File: config.mk
export PLATFORM = ihp-sg13g2
export DESIGN_NAME = clk_div_ctrl
export DESIGN_NICKNAME = d
export VERILOG_FILES = /design/src/rtl/clk_div_pkg.sv /design/src/rtl/clk_div_core.sv /design/src/rtl/clk_div_ctrl.sv
export SDC_FILE = /design/constraint.sdc
export NUM_CORES = 1
export LEC_CHECK = 0
export ABC_CLOCK_PERIOD_IN_PS = 1680
export BUFFER_PORTS_ARGS = -buffer_cell sg13g2_buf_2
export CAP_MARGIN = 20
export CORE_MARGIN = 20
export CORE_UTILIZATION = 60
export DETAILED_ROUTE_END_ITERATION = 10
export GPL_TIMING_DRIVEN = 0
export PLACE_DENSITY = 0.8
export RECOVER_POWER = 25
export SYNTH_ARGS = -nofsm -noshare
export SYNTH_HDL_FRONTEND = slang
export SYNTH_SLANG_ARGS = --single-unit
File: constraint.sdc
create_clock -name clk -period 1.68 [get_ports clk]
set_input_delay 0.336 -clock clk [delete_from_list [all_inputs] [get_ports clk]]
set_output_delay 0.336 -clock clk [all_outputs]
set_load 0.02 [all_outputs]
File: src/rtl/clk_div_pkg.sv
// Shared types and constants for the clock-divider controller.
package clk_div_pkg;

  localparam int unsigned DefaultW = 8;

  typedef enum logic [1:0] {
    StIdle = 2'd0,
    StRun  = 2'd1,
    StPend = 2'd2
  } state_e;

endpackage

File: src/rtl/clk_div_core.sv
// W-bit loadable down-counter that saturates at zero and flags it.
module clk_div_core #(
  parameter int unsigned W = 8
) (
  input  logic         clk,
  input  logic         rst,
  input  logic         en,
  input  logic         load,
  input  logic [W-1:0] load_val,
  output logic         zero
);

  logic [W-1:0] cnt_q, cnt_d;

  always_comb begin
    cnt_d = cnt_q;
    if (load) begin
      cnt_d = load_val;
    end else if (en && (cnt_q != '0)) begin
      cnt_d = cnt_q - W'(1);
    end
  end

  always_ff @(posedge clk) begin
    if (rst) begin
      cnt_q <= '0;
    end else begin
      cnt_q <= cnt_d;
    end
  end

  assign zero = (cnt_q == '0);

endmodule

File: src/rtl/clk_div_ctrl.sv
// Programmable 50% clock divider with a valid/ready ratio handshake.
// New ratios are deferred to the next period boundary so no phase is cut short.
module clk_div_ctrl
  import clk_div_pkg::*;
#(
  parameter int unsigned W = DefaultW
) (
  input  logic         clk,
  input  logic         rst,
  input  logic         cfg_valid,
  input  logic [W-1:0] cfg_div,
  output logic         cfg_ready,
  output logic         out,
  output logic         tick,
  output logic         active
);

  state_e       state_q, state_d;
  logic         out_q, out_d;
  logic         tick_q, tick_d;
  logic [W-1:0] div_q, div_d;
  logic [W-1:0] pend_q, pend_d;
  logic         cnt_load;
  logic [W-1:0] cnt_load_val;
  logic         cnt_zero;
  logic         xfer;

  clk_div_core #(
    .W (W)
  ) u_core (
    .clk      (clk),
    .rst      (rst),
    .en       (state_q != StIdle),
    .load     (cnt_load),
    .load_val (cnt_load_val),
    .zero     (cnt_zero)
  );

  assign cfg_ready = (state_q != StPend);
  assign xfer      = cfg_valid && cfg_ready;

  always_comb begin
    state_d      = state_q;
    out_d        = out_q;
    tick_d       = 1'b0;
    div_d        = div_q;
    pend_d       = pend_q;
    cnt_load     = 1'b0;
    cnt_load_val = '0;

    unique case (state_q)
      StIdle: begin
        if (xfer && (cfg_div != '0)) begin
          div_d        = cfg_div;
          cnt_load     = 1'b1;
          cnt_load_val = cfg_div - W'(1);
          state_d      = StRun;
        end
      end

      StRun: begin
        if (cnt_zero) begin
          out_d        = !out_q;
          tick_d       = !out_q;
          cnt_load     = 1'b1;
          cnt_load_val = div_q - W'(1);
        end
        if (xfer) begin
          pend_d  = cfg_div;
          state_d = StPend;
        end
      end

      StPend: begin
        if (cnt_zero) begin
          if (out_q) begin
            // High phase ends on the old ratio; pending value waits for the boundary.
            out_d        = 1'b0;
            cnt_load     = 1'b1;
            cnt_load_val = div_q - W'(1);
          end else if (pend_q != '0) begin
            div_d        = pend_q;
            cnt_load     = 1'b1;
            cnt_load_val = pend_q - W'(1);
            out_d        = 1'b1;
            tick_d       = 1'b1;
            state_d      = StRun;
          end else begin
            state_d = StIdle;
          end
        end
      end

      default: state_d = StIdle;
    endcase
  end

  always_ff @(posedge clk) begin
    if (rst) begin
      state_q <= StIdle;
      out_q   <= 1'b0;
      tick_q  <= 1'b0;
      div_q   <= '0;
      pend_q  <= '0;
    end else begin
      state_q <= state_d;
      out_q   <= out_d;
      tick_q  <= tick_d;
      div_q   <= div_d;
      pend_q  <= pend_d;
    end
  end

  assign out    = out_q;
  assign tick   = tick_q;
  assign active = (state_q != StIdle);

endmodule
==> results.py <==
metrics = {
    "setup_path": {
        "cp_max_fo": 8,
        "critPathTopFamily": "simple AND/OR/NAND/NOR gates",
        "crit_chain": "or3_1, buf_4, nor4_2, nand3_1, a21oi_2, buf_4, mux2_1, nor2b_1",
        "arrival_ns": 1.64,
        "cp.required_ns": 1.76,
        "crit_top_cell": "buf_4",
        "endpoint_kind": "register",
        "path_class": "register to register",
        "critPathLaunchType": "register",
        "rrSetupSlack_ns": 0.12,
        "cp_num_buf_inv": 2,
        "max_stage_delay_ns": 0.24,
        "slowest_stage": "dfrbpq_1",
    },
    "power": {
        "p_clk_share_pct": 13.4,
        "ir_worst_vdd_mv": 5.27,
        "switchingPower_mw": 0.506,
        "share_comb_of_total_power_pct": 30.7,
        "p_sw_share_pct": 27.2,
        "p_int_mw": 1.35,
        "pwr-share-seq_pct": 55.9,
        "p_leak_nw": 124,
        "power_density_nw_per_um2": 433,
    },
    "sta": {
        "slew_violations": 0,
        "setup_viol": 0,
        "fmax_mhz": 642,
        "timing.final.crit_share_pct": 92.6,
        "min_period_ns": 1.56,
        "fin_ws_ns": 0.124,
        "grt_setup_unrepaired": "false",
        "hold_viol_final": 0,
        "worst_pin_slew_ns": 0.400,
        "finClkSkew_ns": 0.00215,
        "drv_fanout": 0,
        "max_slew_margin_pct": 84.0,
    },
    "route": {
        "avgViaCountPerCell": 6.55,
        "route.metal3.wl_um": 3330,
        "vias": 2130,
        "metal4_length_um": 620,
        "post-route-drc-count": 0,
        "ant_nets": 0,
        "wl_per_cell_um": 23.3,
        "wl_metal2_um": 3590,
        "routed_wl_um": 7570,
        "drtIter0Drc": 191,
        "first_pass_iters": 4,
    },
    "worst_hold_path": {
        "hp-class": "input pin to register",
    },
    "clock_network": {
        "cts_buffer_depth": 2,
        "tritoncts": "done",
        "numCtsBuffers": 5,
        "hold_buffers": 0,
        "cts_max_level": 2,
        "path_clk_slew_ns": 0.05,
        "cts_num_sinks": 28,
        "clk_latency_ns": 0.20,
        "cts-root-buf": "buf_4",
    },
    "floorplanning": {
        "ios": 15,
        "fp.dieH_um": 119,
        "coreArea_um2": 5950,
        "taps": 0,
        "initial_core_util_pct": 63.5,
        "die_area_um2": 14200,
        "rows": 20,
        "fp.dieW_um": 119,
    },
    "synthesis": {
        "synth_xor_area_share_pct": 3.46,
        "yosysUniqueCellTypes": 34,
        "synth_cells": 267,
        "yosys_most_used_dff": "dfrbpq_1",
        "synth.top_cell.area_share_pct": 36.3,
        "synth_comb_area_leader": "simple AND/OR/NAND/NOR gates",
        "synth_common_cells": "nand2_1 (32), dfrbpq_1 (28), a21oi_1 (24), nor2_1 (24), nor3_1 (15)",
        "yosysMostFrequentCell": "nand2_1",
        "ys_warn_count": 1,
        "synth.area.top_cells": "dfrbpq_1 (36%), nand2_1 (6.1%), a21oi_1 (5.8%)",
        "synthSimpleGateAreaFrac_pct": 29.1,
        "synth_area_um2": 3780,
        "ys_seq_elements": 28,
        "yosysTopAreaCell": "dfrbpq_1",
        "synthMuxAreaShare_pct": 8.50,
        "synth-seq-area-share_pct": 36.3,
        "syn-mean-instance-area_um2": 14.1,
        "synth_compound_area_share_pct": 16.9,
    },
    "global_routing": {
        "antenna_found_initial": 0,
        "grt_pass1_vias": 2093,
        "grt_pass1_wl_um": 12200,
        "grt_max_degree": 9,
        "overflow": 0,
        "grt_usage_pct": 7.58,
    },
    "place": {
        "dp_cells": 317,
        "placement.io_buffers": 13,
        "postPlaceCellArea_um2": 4160,
        "gp_congestion": 0.510,
        "post-place-ws_ns": -0.0605,
        "dp_hpwl_um": 5870,
    },
    "layout": {
        "drive_gt1_share_pct": 13.5,
        "n_fill_cell": 296,
        "regArea_um2": 1370,
        "area_growth_pct": 13.8,
        "num_antenna_cells": 0,
        "final_cells": 325,
        "nNetsFinal": 338,
        "multi_input_area_um2": 2220,
        "fin_area_um2": 4300,
    },
    "outcome": {
        "outcome": "completed",
    },
    "job": {
        "max-cap-violations": 0,
    },
}
-- cell families (layout without fill, tap and decap cells) --
logic type / count (synthesis) / in the layout
other: 1 / 28
buffers and inverters: 27 / 58
AOI/OAI and AO/OA: 60 / 60
DFF: 28 / 28
muxes: 17 / 17
xor gates and xnor gates: 9 / 9
and+or+nand+nor: 125 / 125
-- cells in the final DEF (no fill, tap or decap), drive strengths merged, types with 4 or more instances in the layout --
cell and count:
inv 14, a21oi 25, nor3 15, a22oi 7, o21ai 14, a221oi 13, tiehi 28, nor4 9
buf 44, nand2b 5, dfrbpq 28, nor2 25, or2 4, mux2 17, xor2 4, nand3 10
xnor2 5, nand2 32, nor2b 13, or3 4
-- stage by stage --
stage | total power [mW] | utilization (%) | hold WS [ns] | setup TNS [ns]
3_3_place_gp | 1.57 | 68.8 | 0.314 | 0
6_report | 1.86 | 72.3 | 0.314 | 0
3_5_place_dp | 1.59 | 70.0 | 0.320 | -0.134
4_1_cts | 1.84 | 71.4 | 0.307 | 0
5_1_grt | 1.95 | 72.3 | 0.310 | 0
2_1_floorplan | 1.45 | - | 0.286 | 0
-- power by group through the flow --
stage	combinational, mW	clock, mW	sequential [mW]
after floorplan	0.407	0	1.04
after global placement	0.520	0	1.05
after detailed placement	0.535	0	1.05
after CTS	0.542	0.255	1.04
after global routing	0.624	0.277	1.04
final	0.571	0.249	1.04
-- final cells by class --
| cell class | instances | share of cell area [%] |
|---|---|---|
| multi-input combinational | 211 | 51.6 |
| clock buffer | 5 | 1.69 |
| timing repair buffer | 26 | 5.11 |
| inverter | 14 | 1.86 |
| sequential | 28 | 31.9 |
| tie | 28 | 4.73 |
| buffer | 13 | 3.08 |
-- path summary, 6_finish.rpt --
kind / start / endpoint / cells after the start
worst min-delay path: rst / u_core.cnt_q[0] / 2
worst max register to register: u_core.cnt_q[0] / div_q[5] / 8
worst max-delay path: u_core.cnt_q[0] / div_q[5] / 8
worst min register to register: u_core.cnt_q[7] / u_core.cnt_q[7] / 2
-- state kept, by name, indices dropped and copies added (netlist names) --
| signal | count |
|---|---|
| u_core.cnt_q | 8 |
| state_q | 2 |
| div_q | 8 |
| out | 1 |
| tick | 1 |
| pend_q | 8 |
-- repair_timing --
item | in CTS | in global routing
pin swaps | 0 | 1
endpoints found under the hold margin | 0 | 0
setup buffers | 0 | 3
endpoints found under the setup margin | 4 | 13
gates resized for setup | 2 | 7
-- per-layer routing --
metal   global-route usage [%]  vias to the layer above  part of all wire (%)
Metal5                       0                        -                  0.24
Metal1                       -                     1061                     -
Metal4                   0.646                        5                   8.2
Metal3                    11.6                      106                    44
Metal2                    19.1                      958                    47
No activity file was read; power rests on OpenSTA's default activity.
